[src/rtl/enoc_switch_allocator_if.sv]
// Switch-allocator handshake bundle: per-input requests/tails, per-output
// downstream ready, and the allocator's grant / crossbar select / valid outputs.
interface enoc_switch_allocator_if #(
    parameter int unsigned PORTS = 7
);
    logic [0:PORTS-1][0:PORTS-1] i_req;     // [input][output], one-hot per input
    logic [0:PORTS-1]            i_tail;    // per input
    logic [0:PORTS-1]            i_ready;   // per output
    logic [0:PORTS-1]            o_grant;   // per input
    logic [0:PORTS-1][0:PORTS-1] o_sel;     // [output][input], one-hot per output
    logic [0:PORTS-1]            o_out_val; // per output

    // Upstream side: route calculation, input buffers and downstream credit.
    modport master (
        output i_req,
        output i_tail,
        output i_ready,
        input  o_grant,
        input  o_sel,
        input  o_out_val
    );

    // Allocator side.
    modport slave (
        input  i_req,
        input  i_tail,
        input  i_ready,
        output o_grant,
        output o_sel,
        output o_out_val
    );
endinterface

[src/rtl/enoc_switch_allocator.sv]
// Wormhole switch allocator: one lock FSM and round-robin pointer per output.
// Arbitration is registered; a locked output passes flits of its owner until
// the tail transfers, then spends one idle cycle re-arbitrating.
module enoc_switch_allocator #(
    parameter int unsigned PORTS = 7
) (
    input  logic                   clk,
    input  logic                   reset_n,
    enoc_switch_allocator_if.slave bus
);
    localparam int unsigned PTR_W = (PORTS > 1) ? $clog2(PORTS) : 1;

    typedef logic [PTR_W-1:0] idx_t;
    typedef enum logic {StIdle, StLocked} state_e;

    state_e           r_state      [PORTS];
    state_e           w_state_next [PORTS];
    idx_t             r_owner      [PORTS];
    idx_t             w_owner_next [PORTS];
    idx_t             r_ptr        [PORTS];
    idx_t             w_ptr_next   [PORTS];
    idx_t             w_winner     [PORTS];
    logic [PORTS-1:0] w_any_req;
    logic [PORTS-1:0] w_xfer;

    // Round-robin search per output: first requester at or after the pointer.
    always_comb begin
        int unsigned idx;
        idx = 0;
        for (int j = 0; j < PORTS; j++) begin
            w_any_req[j] = 1'b0;
            w_winner[j]  = '0;
            for (int unsigned k = 0; k < PORTS; k++) begin
                idx = 32'(r_ptr[j]) + k;
                if (idx >= PORTS) begin
                    idx = idx - PORTS;
                end
                if (!w_any_req[j] && bus.i_req[idx_t'(idx)][j]) begin
                    w_any_req[j] = 1'b1;
                    w_winner[j]  = idx_t'(idx);
                end
            end
        end
    end

    // Crossbar select, transfer qualification and per-input grant.
    always_comb begin
        w_xfer        = '0;
        bus.o_sel     = '0;
        bus.o_out_val = '0;
        bus.o_grant   = '0;
        for (int j = 0; j < PORTS; j++) begin
            if (r_state[j] == StLocked) begin
                // Select follows the lock even while downstream is stalled.
                bus.o_sel[j][r_owner[j]] = 1'b1;
                if (bus.i_req[r_owner[j]][j] && bus.i_ready[j]) begin
                    w_xfer[j]                = 1'b1;
                    bus.o_out_val[j]         = 1'b1;
                    bus.o_grant[r_owner[j]]  = 1'b1;
                end
            end
        end
    end

    // Per-output lock FSM next state and pointer update.
    always_comb begin
        for (int j = 0; j < PORTS; j++) begin
            w_state_next[j] = r_state[j];
            w_owner_next[j] = r_owner[j];
            w_ptr_next[j]   = r_ptr[j];
            case (r_state[j])
                StIdle: begin
                    if (w_any_req[j]) begin
                        w_state_next[j] = StLocked;
                        w_owner_next[j] = w_winner[j];
                        w_ptr_next[j]   = (w_winner[j] == idx_t'(PORTS - 1)) ? '0
                                        : w_winner[j] + idx_t'(1);
                    end
                end
                StLocked: begin
                    // Only a tail transfer releases the lock.
                    if (w_xfer[j] && bus.i_tail[r_owner[j]]) begin
                        w_state_next[j] = StIdle;
                    end
                end
                default: w_state_next[j] = StIdle;
            endcase
        end
    end

    // State registers; reset drops every lock and rewinds the pointers.
    always_ff @(posedge clk or negedge reset_n) begin
        if (!reset_n) begin
            for (int j = 0; j < PORTS; j++) begin
                r_state[j] <= StIdle;
                r_owner[j] <= '0;
                r_ptr[j]   <= '0;
            end
        end else begin
            for (int j = 0; j < PORTS; j++) begin
                r_state[j] <= w_state_next[j];
                r_owner[j] <= w_owner_next[j];
                r_ptr[j]   <= w_ptr_next[j];
            end
        end
    end
endmodule

[src/flat_wrapper.sv]
// flat-port wrapper written by rule: the top's interface ports become plain ports
module enoc_switch_allocator_flat 
#(
    parameter int unsigned PORTS = 7
)
  (clk, reset_n, bus_i_req, bus_i_tail, bus_i_ready, bus_o_grant, bus_o_sel, bus_o_out_val);
  enoc_switch_allocator_if #(.PORTS(PORTS)) bus_i ();
  input  logic clk;
  input  logic reset_n;
  input wire logic [$bits(bus_i.i_req)-1:0] bus_i_req;
  input wire logic [$bits(bus_i.i_tail)-1:0] bus_i_tail;
  input wire logic [$bits(bus_i.i_ready)-1:0] bus_i_ready;
  output wire logic [$bits(bus_i.o_grant)-1:0] bus_o_grant;
  output wire logic [$bits(bus_i.o_sel)-1:0] bus_o_sel;
  output wire logic [$bits(bus_i.o_out_val)-1:0] bus_o_out_val;
  assign bus_i.i_req = bus_i_req;
  assign bus_i.i_tail = bus_i_tail;
  assign bus_i.i_ready = bus_i_ready;
  assign bus_o_grant = bus_i.o_grant;
  assign bus_o_sel = bus_i.o_sel;
  assign bus_o_out_val = bus_i.o_out_val;
  enoc_switch_allocator #(.PORTS(PORTS)) u_core (.clk(clk), .reset_n(reset_n), .bus(bus_i));
endmodule
[config.mk]
export PLATFORM = asap7
export DESIGN_NAME = enoc_switch_allocator_flat
export DESIGN_NICKNAME = d
export VERILOG_FILES = /design/src/rtl/enoc_switch_allocator_if.sv /design/src/rtl/enoc_switch_allocator.sv /design/src/flat_wrapper.sv
export SDC_FILE = /design/constraint.sdc
export NUM_CORES = 1
export LEC_CHECK = 0
export BUFFER_PORTS_ARGS = -buffer_cell BUFx2_ASAP7_75t_R
export CORE_UTILIZATION = 56
export CORNER = BC
export CTS_CLUSTER_DIAMETER = 50
export DETAILED_ROUTE_END_ITERATION = 6
export PLACE_DENSITY = 0.79
export SKIP_CTS_REPAIR_TIMING = 1
export SYNTH_ARGS = -nofsm -noshare
export SYNTH_HDL_FRONTEND = slang
export SYNTH_SLANG_ARGS = --single-unit
[constraint.sdc]
# times in ps, capacitances in fF
create_clock -name clk -period 337 [get_ports clk]
set_clock_uncertainty 10 [all_clocks]
set_input_delay 67.4 -clock clk [delete_from_list [all_inputs] [get_ports clk]]
set_output_delay 67.4 -clock clk [all_outputs]
set_load 1 [all_outputs]
==> impl_results.rst, run 1 <==
.. list-table::
   :header-rows: 1

   * - Metric
     - Value
   * - Proportion of total power due to net switching
     - between 50% and 60%
   * - Mean number of vias per cell
     - 8.615
   * - Crit start category
     - flop
   * - Overall power
     - 0.005333 W
   * - Pin count of the biggest net entering global routing
     - 50
   * - Sequential share of power
     - just under 8%
   * - Layout cell share with drive strength beyond 1
     - 42.94%
   * - Worst supply voltage drop on vdd
     - roughly 8 mV
   * - Count of TritonRoute iterations in the first routing pass
     - 4
   * - Slew at the pin with the worst max-slew slack
     - 177.1 ps
   * - Power per Cell Area
     - roughly 25,000 mW/mm^2
   * - WL M4
     - 680 um
   * - Max-cap violations
     - 0
   * - Footprint of the multi-input gates
     - 147.0 sq um
   * - Area occupied by registers
     - 18.57 sq um
   * - Total clock sinks
     - 49
   * - Clock root buffer master
     - BUFx4
   * - Minimum clock period after layout
     - roughly 380 ps
   * - Path type of the worst min-delay path
     - in -> reg
   * - Antenna violation net count after detailed routing
     - 0
   * - Violated checks
     - setup timing
   * - Top cell type by total area after synthesis
     - DFFASRHQNx1
   * - Result of the run
     - finished, violations left
   * - Comb pwr share
     - 89.7%
   * - Setup violators final
     - 8
   * - Sequential area share after synthesis
     - 10.24%
   * - Largest driver fanout on the critical path
     - 7
   * - Critical path data arrival time
     - 303 ps
   * - Synth-to-Final Area Change
     - 15.73%
   * - Count of synthesis-stage warnings from yosys
     - 1
   * - Kind of end point of the critical path
     - output pin
   * - Power Internal
     - about 0.0026 W
   * - Via count of the first global-routing pass
     - 16,080
   * - Die boundary width
     - between 15 and 20 um
   * - Top cells by area in the synthesized netlist
     - DFFASRHQNx1, AO21x1, AND2x2
   * - Routed wire length per instance
     - roughly 2.3 um
   * - Top-area cell type share of the netlist area
     - between 10% and 20%
   * - Cell count after synthesis
     - 1,706
   * - Mapped Avg Cell Area
     - about 0.11 sq um
   * - Setup TNS
     - -278.6 ps
   * - Wire length of the first global-routing pass
     - 7709 um
   * - GR Overflow Total
     - 0
   * - Non-Filler Cell Area, Final
     - 209.9 sq um
   * - Most common flop cell mapped by yosys
     - DFFASRHQNx1
   * - Post-detailed-routing wire length
     - 4919 um
   * - Overall die height
     - roughly 20 um
   * - WS Path Type
     - reg -> out
   * - Total CTS buffers
     - 5
   * - Rel. slew slack
     - 44.65%
   * - # port buffers
     - 127
   * - DR WL M3
     - 2489 um
   * - Via total after detailed routing
     - 18,210
   * - Dominant cell by count in the synthesized netlist
     - AO21x1
   * - Core outline area
     - 319.5 sq um
   * - Worst Slack Setup Final
     - -43.46 ps
   * - GRT Resource Usage Total
     - ~14%
   * - Top cell types by occurrence after synthesis
     - AO21x1, AND2x2, NAND2x1, BUFx2, INVx1
   * - Clock latency at the later pin of the worst-skew pair
     - 44 ps
   * - F_max
     - around 2600 MHz
   * - Post-route DRC
     - 0
   * - Final GP Congestion
     - around 0.62
   * - Io pins
     - 128
   * - Hold Vio Cnt, Final
     - 0
   * - Std-Cell Rows
     - between 60 and 70
   * - Reported leakage power
     - 142.9 nW
   * - Full die area
     - 399.9 sq um
   * - Placement-stage cell area
     - 206.7 sq um
   * - Layout net count
     - 2,046
   * - Synthesis-stage register bit count
     - 49
   * - M2 wire length
     - about 1600 um
   * - 1st-iter DRT viols
     - 557
   * - Top layer used by detailed routing
     - M5
   * - Clock transition at the registers of the reported paths
     - 21 ps
   * - Crit share post-route
     - 112.9%
   * - Setup WS pre-CTS
     - -14.00 ps
   * - Share of synthesized registers carrying an async set or reset
     - 100.0%
   * - Portion of total power attributed to the clock network
     - 2.4%
   * - ANT cells
     - 0
   * - Clock tree buffer depth
     - 2
   * - Post-synth design cell area
     - 181.4 sq um
   * - Number of fill cells
     - 1,707
   * - CTS tree
     - built
   * - Net switching power
     - 0.002690 W
   * - Final HPWL DP
     - 3922 um
   * - Final Slew Violations
     - 0
   * - Layout Utilization
     - 65.71%
   * - Unrepaired setup endpoints after global routing
     - true
   * - Required @ worst endpoint
     - about 260 ps
   * - Initial Utilization
     - between 50% and 60%
   * - H-tree Lvls
     - 2
   * - Library cells used by synthesis
     - between 40 and 50
## path summary, 6_finish.rpt
| kind | start | end | slack [ps] | cells after the start |
|---|---|---|---|---|
| worst max-delay path | u_core.r_owner[19]$_DFFE_PN0P_ | bus_o_grant[5] | -43 | 11 |
| max in group asynchronous | reset_n | u_core.r_owner[1]$_DFFE_PN0P_ | 240 | 1 |
| worst max register to register | u_core.r_ptr[16]$_DFFE_PN0P_ | u_core.r_ptr[17]$_DFFE_PN0P_ | -5 | 11 |
| worst min register to register | u_core.r_state[4]$_DFF_PN0_ | u_core.r_state[4]$_DFF_PN0_ | 40 | 1 |
| worst min-delay path | bus_i_ready[1] | u_core.r_state[1]$_DFF_PN0_ | 35 | 3 |
| min in group asynchronous | reset_n | u_core.r_ptr[5]$_DFFE_PN0P_ | 43 | 1 |
## cells in the final DEF (no fill, tap or decap), types with 13 or more instances in the layout
master | netlist | final
OR3x1 | 62 | 61
INVx1 | 111 | 105
OAI21x1 | 34 | 34
NOR2x1 | 95 | 95
AO21x1 | 186 | 185
AND3x1 | 109 | 108
AOI211x1 | 21 | 21
AOI21x1 | 47 | 47
NAND2x1 | 138 | 135
AND2x2 | 185 | 183
OAI22x1 | 13 | 13
BUFx3 | 14 | 203
AOI22x1 | 24 | 24
AO32x1 | 40 | 40
OR2x2 | 35 | 35
OA211x2 | 65 | 65
AO22x1 | 40 | 39
DFFASRHQNx1 | 49 | 49
AND4x1 | 29 | 27
OR4x1 | 26 | 26
NOR3x1 | 13 | 13
AO221x1 | 35 | 35
BUFx6f | 5 | 35
OA21x2 | 107 | 107
TIEHIx1 | 1 | 49
BUFx2 | 119 | 122
## through the flow
stage | instances | hold slack (ps)
global placement | 2090 | 36.82
detailed placement | 2090 | 37.74
global route | 2114 | 35.56
floorplan | 1754 | 34.57
finish | 2114 | 34.74
CTS | 2098 | 34.72
## cells by family after synthesis
group	synth area share [%]
other	0.02411
buffers and inverters	9.075
and+or+nand+nor	35.87
xor gates and xnor gates	1.238
DFF	10.24
AOI/OAI and AO/OA	43.55
## worst max-delay path: stages (launching register included)
cell	delay [ps]
DFFASRHQNx1	62
OR2x2	25
OA211x2	25
AO21x1	16
OA21x2	19
NAND2x2	11
OR3x1	15
OA222x2	28
INVx2	5
AO21x1	15
OR3x1	22
BUFx3	15
## layer usage
| metal | GRT usage (%) | vias up |
|---|---|---|
| M2 | 32.42 | 9664 |
| M3 | 29.88 | 1610 |
| M6 | 0 | 0 |
| M5 | 2.910 | 0 |
| M4 | 2.731 | 150 |
| M1 | - | 6789 |
| M7 | 0 | - |
## registers in the layout (all words and copies together) (netlist names)
signal	count
u_core.r_owner	21
u_core.r_state	7
u_core.r_ptr	21
## power by group through the flow
stage	combinational [W]	clock [W]	sequential [W]
final	0.00478	0.000126	0.000422
after global routing	0.00494	0.000131	0.000429
after CTS	0.00467	0.000125	0.000426
after detailed placement	0.00466	0	0.000431
after global placement	0.00459	0	0.000430
after floorplan	0.00392	0	0.000384
## cell type report
| cell class | count | share of cell area [%] |
|---|---|---|
| timing repair buffer | 362 | 15.29 |
| inverter | 117 | 2.570 |
| clock buffer | 7 | 0.3612 |
| tie | 49 | 1.021 |
| tap | 132 | 1.834 |
| clock inverter | 1 | 0.03473 |
| sequential | 49 | 8.848 |
| multi-input combinational | 1397 | 70.04 |
Note: power is estimated with default switching activity, not from simulation.
==> inputs of run 2 (changes only) <==
--- a/config.mk
+++ b/config.mk
@@ -10,7 +10,7 @@
 export CORNER = BC
 export CTS_CLUSTER_DIAMETER = 50
 export DETAILED_ROUTE_END_ITERATION = 6
-export PLACE_DENSITY = 0.79
+export PLACE_DENSITY = 0.87
 export SKIP_CTS_REPAIR_TIMING = 1
 export SYNTH_ARGS = -nofsm -noshare
 export SYNTH_HDL_FRONTEND = slang
==> run 2 against run 1 <==
Against the previous run: the flow still finishes with violations (setup timing); non-clock buffer count up 13; register-to-register slack about the same; worst setup slack better by 2.1 ps; first-iteration DRC count up 9.5%; global-route usage up 0.18 points; via count up 1.6%; clock-buffer cell count unchanged; clock power down 5%; sequential cell count unchanged; routed wire length up 2.9%; critical path type unchanged; critical endpoint unchanged; largest cell class unchanged; largest power group unchanged.
==> impl_results.rst, run 2 (synthesized netlist as in run 1, its figures left out) <==
.. list-table::
   :header-rows: 1

   * - Metric
     - Value
   * - Unrepaired setup endpoints after global routing
     - true
   * - Rel. slew slack
     - 43.74%
   * - Std-Cell Rows
     - 66
   * - Routed wire length per instance
     - 2.380 um
   * - Crit share post-route
     - 112.3%
   * - Overall power
     - 0.005474 W
   * - Setup TNS
     - -255.1 ps
   * - Area occupied by registers
     - 18.57 sq um
   * - Path type of the worst min-delay path
     - in -> reg
   * - Cell type group with the largest total delay on the critical path
     - compound AO/OA/AOI/OAI gates
   * - Largest registers
     - u_core.r_owner: 21 flops, u_core.r_ptr: 21 flops, u_core.r_state: 7 flops
   * - Count of TritonRoute iterations in the first routing pass
     - 5
   * - Layout cell share with drive strength beyond 1
     - 43.51%
   * - Most used cells in the layout excluding fill and tap cells
     - BUFx3, AO21x1, AND2x2
   * - Total CTS buffers
     - 5
   * - Mean number of vias per cell
     - 8.700
   * - Layout net count
     - 2,059
   * - Final GP Congestion
     - 0.6714
   * - Result of the run
     - finished, violations left
   * - Footprint of the multi-input gates
     - ~150 sq um
   * - Setup violators final
     - 9
   * - Library cell contributing the largest single delay on the critical path
     - DFFASRHQNx1
   * - Total clock sinks
     - a little under 50
   * - Fin Hold WS
     - 34.12 ps
   * - Violated checks
     - setup timing
   * - Clock latency at the later pin of the worst-skew pair
     - roughly 46 ps
   * - Worst supply voltage drop on vdd
     - around 8.2 mV
   * - ANT cells
     - 0
   * - Pin count of the biggest net entering global routing
     - 50
   * - 1st-iter DRT viols
     - 610
   * - Final HPWL DP
     - 3979 um
   * - Sequential share of power
     - under 10%
   * - Kind of end point of the critical path
     - output pin
   * - Post-detailed-routing wire length
     - 5063 um
   * - WS Path Type
     - reg -> out
   * - Overall die height
     - 20.00 um
   * - Largest driver fanout on the critical path
     - 5
   * - Io pins
     - between 100 and 150
   * - Critical path data arrival time
     - ~300 ps
   * - GRT Resource Usage Total
     - 14.29%
   * - CTS tree
     - built
   * - Comb pwr share
     - about 90%
   * - Proportion of total power due to net switching
     - around 50%
   * - GR Overflow Total
     - 0
   * - H-tree Lvls
     - 2
   * - Clock transition at the registers of the reported paths
     - 23 ps
   * - Slew at the pin with the worst max-slew slack
     - 180.0 ps
   * - Via total after detailed routing
     - 18,510
   * - Final Slew Violations
     - 0
   * - Max-cap violations
     - 0
   * - Commonest non-fill, non-tap cell in the layout
     - BUFx3
   * - CP peak stage delay
     - between 50 and 60 ps
   * - Layout Utilization
     - 66.04%
   * - Clock tree buffer depth
     - 2
   * - Hold Vio Cnt, Final
     - 0
   * - # port buffers
     - 127
   * - Placement-stage cell area
     - 206.8 sq um
   * - Crit start category
     - flop
   * - Net switching power
     - 0.002750 W
   * - F_max
     - 2643 MHz
   * - Worst path bufs/invs
     - 2
   * - Ordered cell list for the critical path
     - OR2x2 > OA211x2 > AO21x1 > OA21x2 > NAND2x2 > OR3x1 > OA222x2 > INVx2 > AO21x1 > OR3x1 > BUFx3
   * - Via count of the first global-routing pass
     - 16,310
   * - Number of fill cells
     - 1,500
   * - Synth-to-Final Area Change
     - 16.32%
   * - Clock root buffer master
     - BUFx4
   * - Post-route DRC
     - 0
   * - Worst Slack Setup Final
     - -41.40 ps
   * - Power Internal
     - 0.002723 W
   * - Portion of total power attributed to the clock network
     - under 10%
   * - Die boundary width
     - approximately 20 um
   * - Minimum clock period after layout
     - 378.4 ps
   * - Initial Utilization
     - between 50 and 60%
   * - Antenna violation net count after detailed routing
     - 0
   * - Full die area
     - between 300 and 400 sq um
   * - Power per Cell Area
     - 25,940 mW/mm^2
   * - Wire length of the first global-routing pass
     - just under 8000 um
   * - Required @ worst endpoint
     - 260 ps
   * - Non-Filler Cell Area, Final
     - 211.0 sq um
   * - Reported leakage power
     - 142.9 nW
   * - Core outline area
     - 319.5 sq um
run 2: cell count changes in the layout (fill, tap and decap cells not counted), sizes merged:
cell  change
BUF      +13
run 2: area by class of cell:
type | instances | area share (%)
tap | 132 | 1.824
clock buffer | 7 | 0.3110
multi-input combinational | 1397 | 69.70
tie | 49 | 1.016
sequential | 49 | 8.804
timing repair buffer | 375 | 15.74
inverter | 117 | 2.564
clock inverter | 1 | 0.04146
run 2: layer usage:
| metal | part of all wire [%] | vias up | global-route usage, % | wire length, um |
|---|---|---|---|---|
| M7 | 0.079 | - | 0.1261 | 4 |
| M3 | 51 | 1900 | 30.40 | 2563 |
| M1 | - | 6815 | - | - |
| M6 | 0.059 | 2 | 0 | 3 |
| M4 | 16 | 212 | 3.001 | 826 |
| M5 | 3.4 | 4 | 3.021 | 171 |
| M2 | 29 | 9572 | 32.31 | 1492 |
run 2: power by group through the flow:
stage,clock [W],combinational (W),sequential [W]
floorplan,0,0.00392,0.000384
global placement,0,0.00463,0.000438
global route,0.000125,0.00505,0.000442
detailed placement,0,0.00471,0.000441
CTS,0.000119,0.00473,0.000434
finish,0.000120,0.00492,0.000438
run 2: final timing paths:
path                                                startpoint                             to  slack (ps)  cells after the start
worst min register to register     u_core.r_state[4]$_DFF_PN0_    u_core.r_state[4]$_DFF_PN0_          38                      1
worst min-delay path                            bus_i_ready[1]    u_core.r_state[1]$_DFF_PN0_          34                      3
worst max register to register    u_core.r_ptr[16]$_DFFE_PN0P_   u_core.r_ptr[17]$_DFFE_PN0P_          -5                     11
min in group asynchronous                              reset_n    u_core.r_ptr[5]$_DFFE_PN0P_          41                      1
worst max-delay path            u_core.r_owner[10]$_DFFE_PN0P_                 bus_o_grant[5]         -41                     11
max in group asynchronous                              reset_n  u_core.r_owner[2]$_DFFE_PN0P_         239                      1
run 2: through the flow:
step,setup slack [ps],std cells
after floorplan,-1.070,1754
after global placement,-15.48,2092
after detailed placement,-15.51,2092
after CTS,-48.67,2100
after global routing,-48.91,2127
final,-41.40,2127
run 2: worst register-to-register path: stages, from the launching register on:
cell and delay, ps:
DFFASRHQNx1 58, BUFx6f 23, OR2x2 18, OA211x2 25
OA21x2 20, AO21x2 20, OR5x1 36, OR3x1 25
OA211x2 23, OA211x2 35, OR3x1 23, OA211x2 25
==> inputs of run 3 (changes only) <==
--- a/config.mk
+++ b/config.mk
@@ -6,6 +6,7 @@
 export NUM_CORES = 1
 export LEC_CHECK = 0
 export BUFFER_PORTS_ARGS = -buffer_cell BUFx2_ASAP7_75t_R
+export CORE_ASPECT_RATIO = 0.7
 export CORE_UTILIZATION = 56
 export CORNER = BC
 export CTS_CLUSTER_DIAMETER = 50
==> run 3 against run 2 <==
Against the previous run: the flow still finishes with violations (setup timing); first-iteration DRC count up 9.2%; non-clock buffer count up 6; combinational power about the same; critical path type unchanged; highest routed layer is now M6.
==> impl_results.rst, run 3 (synthesized netlist as in run 1, its figures left out) <==
.. list-table::
   :header-rows: 1

   * - Metric
     - Value
   * - Result of the run
     - finished, violations left
   * - Violated checks
     - setup timing
   * - Clock tree buffer depth
     - 2
   * - Die boundary width
     - 23.51 um
   * - Most used cells in the layout excluding fill and tap cells
     - BUFx3, AO21x1, AND2x2
   * - Post-detailed-routing wire length
     - approximately 5000 um
   * - Layout Utilization
     - 66.51%
   * - F_max
     - between 2000 and 3000 MHz
   * - Layout cell share with drive strength beyond 1
     - 43.93%
   * - Worst Slack Setup Final
     - -31.52 ps
   * - Via count of the first global-routing pass
     - ~16,000
   * - Via total after detailed routing
     - approximately 19,000
   * - H-tree Lvls
     - 2
   * - Final GP Congestion
     - 0.6812
   * - Setup violators final
     - 10
   * - Hold Vio Cnt, Final
     - 0
   * - Reported leakage power
     - 145.0 nW
   * - GR Overflow Total
     - 0
   * - # port buffers
     - 127
   * - WS Path Type
     - reg -> out
   * - Layout net count
     - ~2,100
   * - Worst supply voltage drop on vdd
     - 10.34 mV
   * - Final HPWL DP
     - 3999 um
   * - Path type of the worst min-delay path
     - reg -> reg
   * - Total CTS buffers
     - 5
   * - Overall die height
     - 17.06 um
   * - Std-Cell Rows
     - 55
   * - Commonest non-fill, non-tap cell in the layout
     - BUFx3
   * - Routed wire length per instance
     - 2.438 um
   * - Full die area
     - 401.1 sq um
   * - Wire length of the first global-routing pass
     - 7833 um
   * - Count of TritonRoute iterations in the first routing pass
     - 4
   * - Crit start category
     - flop
   * - Required @ worst endpoint
     - 260 ps
   * - Largest registers
     - u_core.r_owner: 21 flops, u_core.r_ptr: 21 flops, u_core.r_state: 7 flops
   * - Final Slew Violations
     - 0
   * - Area occupied by registers
     - 18.57 sq um
   * - Number of fill cells
     - 1,617
   * - Mean number of vias per cell
     - about 9
   * - Setup TNS
     - -193.4 ps
   * - Footprint of the multi-input gates
     - 147.4 sq um
   * - Total clock sinks
     - 49
   * - Synth-to-Final Area Change
     - 16.73%
   * - GRT Resource Usage Total
     - 14.43%
   * - Crit share post-route
     - 109.4%
   * - ANT cells
     - 0
   * - Kind of end point of the critical path
     - output pin
   * - Core outline area
     - 318.4 sq um
   * - Max-cap violations
     - 0
   * - CTS tree
     - built
   * - 1st-iter DRT viols
     - 666
   * - Slew at the pin with the worst max-slew slack
     - approximately 180 ps
   * - Largest driver fanout on the critical path
     - 8
   * - Post-route DRC
     - 0
   * - Pin count of the biggest net entering global routing
     - 50
   * - Initial Utilization
     - 56.98%
   * - Rel. slew slack
     - 43.00%
   * - Minimum clock period after layout
     - 368.5 ps
   * - Clock root buffer master
     - BUFx8
   * - Unrepaired setup endpoints after global routing
     - true
   * - Power per Cell Area
     - 26,000 mW/mm^2
   * - Clock latency at the later pin of the worst-skew pair
     - between 30 and 40 ps
   * - Io pins
     - approximately 130
   * - Critical path data arrival time
     - between 200 and 300 ps
   * - Antenna violation net count after detailed routing
     - 0
   * - Clock transition at the registers of the reported paths
     - 15 ps
run 3: changes by cell type in the layout (fill, tap and decap cells not counted), moves of 2 or more:
cell    delta
BUFx6f     -2
BUFx4f     +4
NOR2x1     -3
BUFx4      -5
BUFx3      +2
NOR2x2     +3
BUFx8      +6
INVx3      +2
run 3: final timing paths:
path | startpoint | to | slack [ps] | cells after the start
worst max-delay path | u_core.r_owner[11]$_DFFE_PN0P_ | bus_o_grant[5] | -32 | 10
worst min-delay path | u_core.r_state[4]$_DFF_PN0_ | u_core.r_state[4]$_DFF_PN0_ | 38 | 1
worst max register to register | u_core.r_ptr[15]$_DFFE_PN0P_ | u_core.r_ptr[17]$_DFFE_PN0P_ | -11 | 11
worst min register to register | u_core.r_state[4]$_DFF_PN0_ | u_core.r_state[4]$_DFF_PN0_ | 38 | 1
max in group asynchronous | reset_n | u_core.r_owner[11]$_DFFE_PN0P_ | 230 | 1
min in group asynchronous | reset_n | u_core.r_owner[8]$_DFFE_PN0P_ | 50 | 1
run 3: per-stage QoR:
step	std cells	power (W)	hold slack, ps	setup slack [ps]	cell area (sq um)
after floorplan	1754	0.004300	34.57	-1.070	183.9
after global placement	2069	0.005046	36.61	-15.08	206.1
after detailed placement	2069	0.005125	37.28	-17.60	206.1
after CTS	2077	0.005301	37.94	-39.69	207.4
after global routing	2111	0.005659	39.90	-36.44	211.7
final	2111	0.005506	37.50	-31.52	211.7
run 3: final cells by class:
class,instances,area share (%)
Timing Repair Buffer,381,15.98
Inverter,117,2.548
Multi-Input combinational cell,1397,69.60
Tap cell,110,1.515
Sequential cell,49,8.772
Clock inverter,2,0.07574
Tie cell,49,1.012
Clock buffer,6,0.4958
run 3: layer usage:
| layer | routed length, um | GRT usage, % | vias up | share of wire [%] |
|---|---|---|---|---|
| M2 | 1642 | 34.41 | 9816 | 32 |
| M4 | 861 | 3.186 | 217 | 17 |
| M5 | 179 | 3.015 | 2 | 3.5 |
| M1 | - | - | 6826 | - |
| M3 | 2458 | 29.25 | 1912 | 48 |
| M7 | 0 | 0.01440 | - | 0 |
| M6 | 4 | 0 | 0 | 0.078 |
run 3: power breakdown:
part	switching [W]	internal, W
logic	0.00255	0.00234
registers	0.000125	0.000325
clock network	0.0000815	0.0000842
run 3: worst max-delay path, cell delays in order, from the launching register on:
cell and delay [ps]:
DFFASRHQNx1 61, OA211x2 39, AO21x1 17, OA21x2 19, NAND2x2 13, OR3x1 18
OA222x2 29, INVx2 5, AO21x1 16, OR3x1 20, BUFx3 14
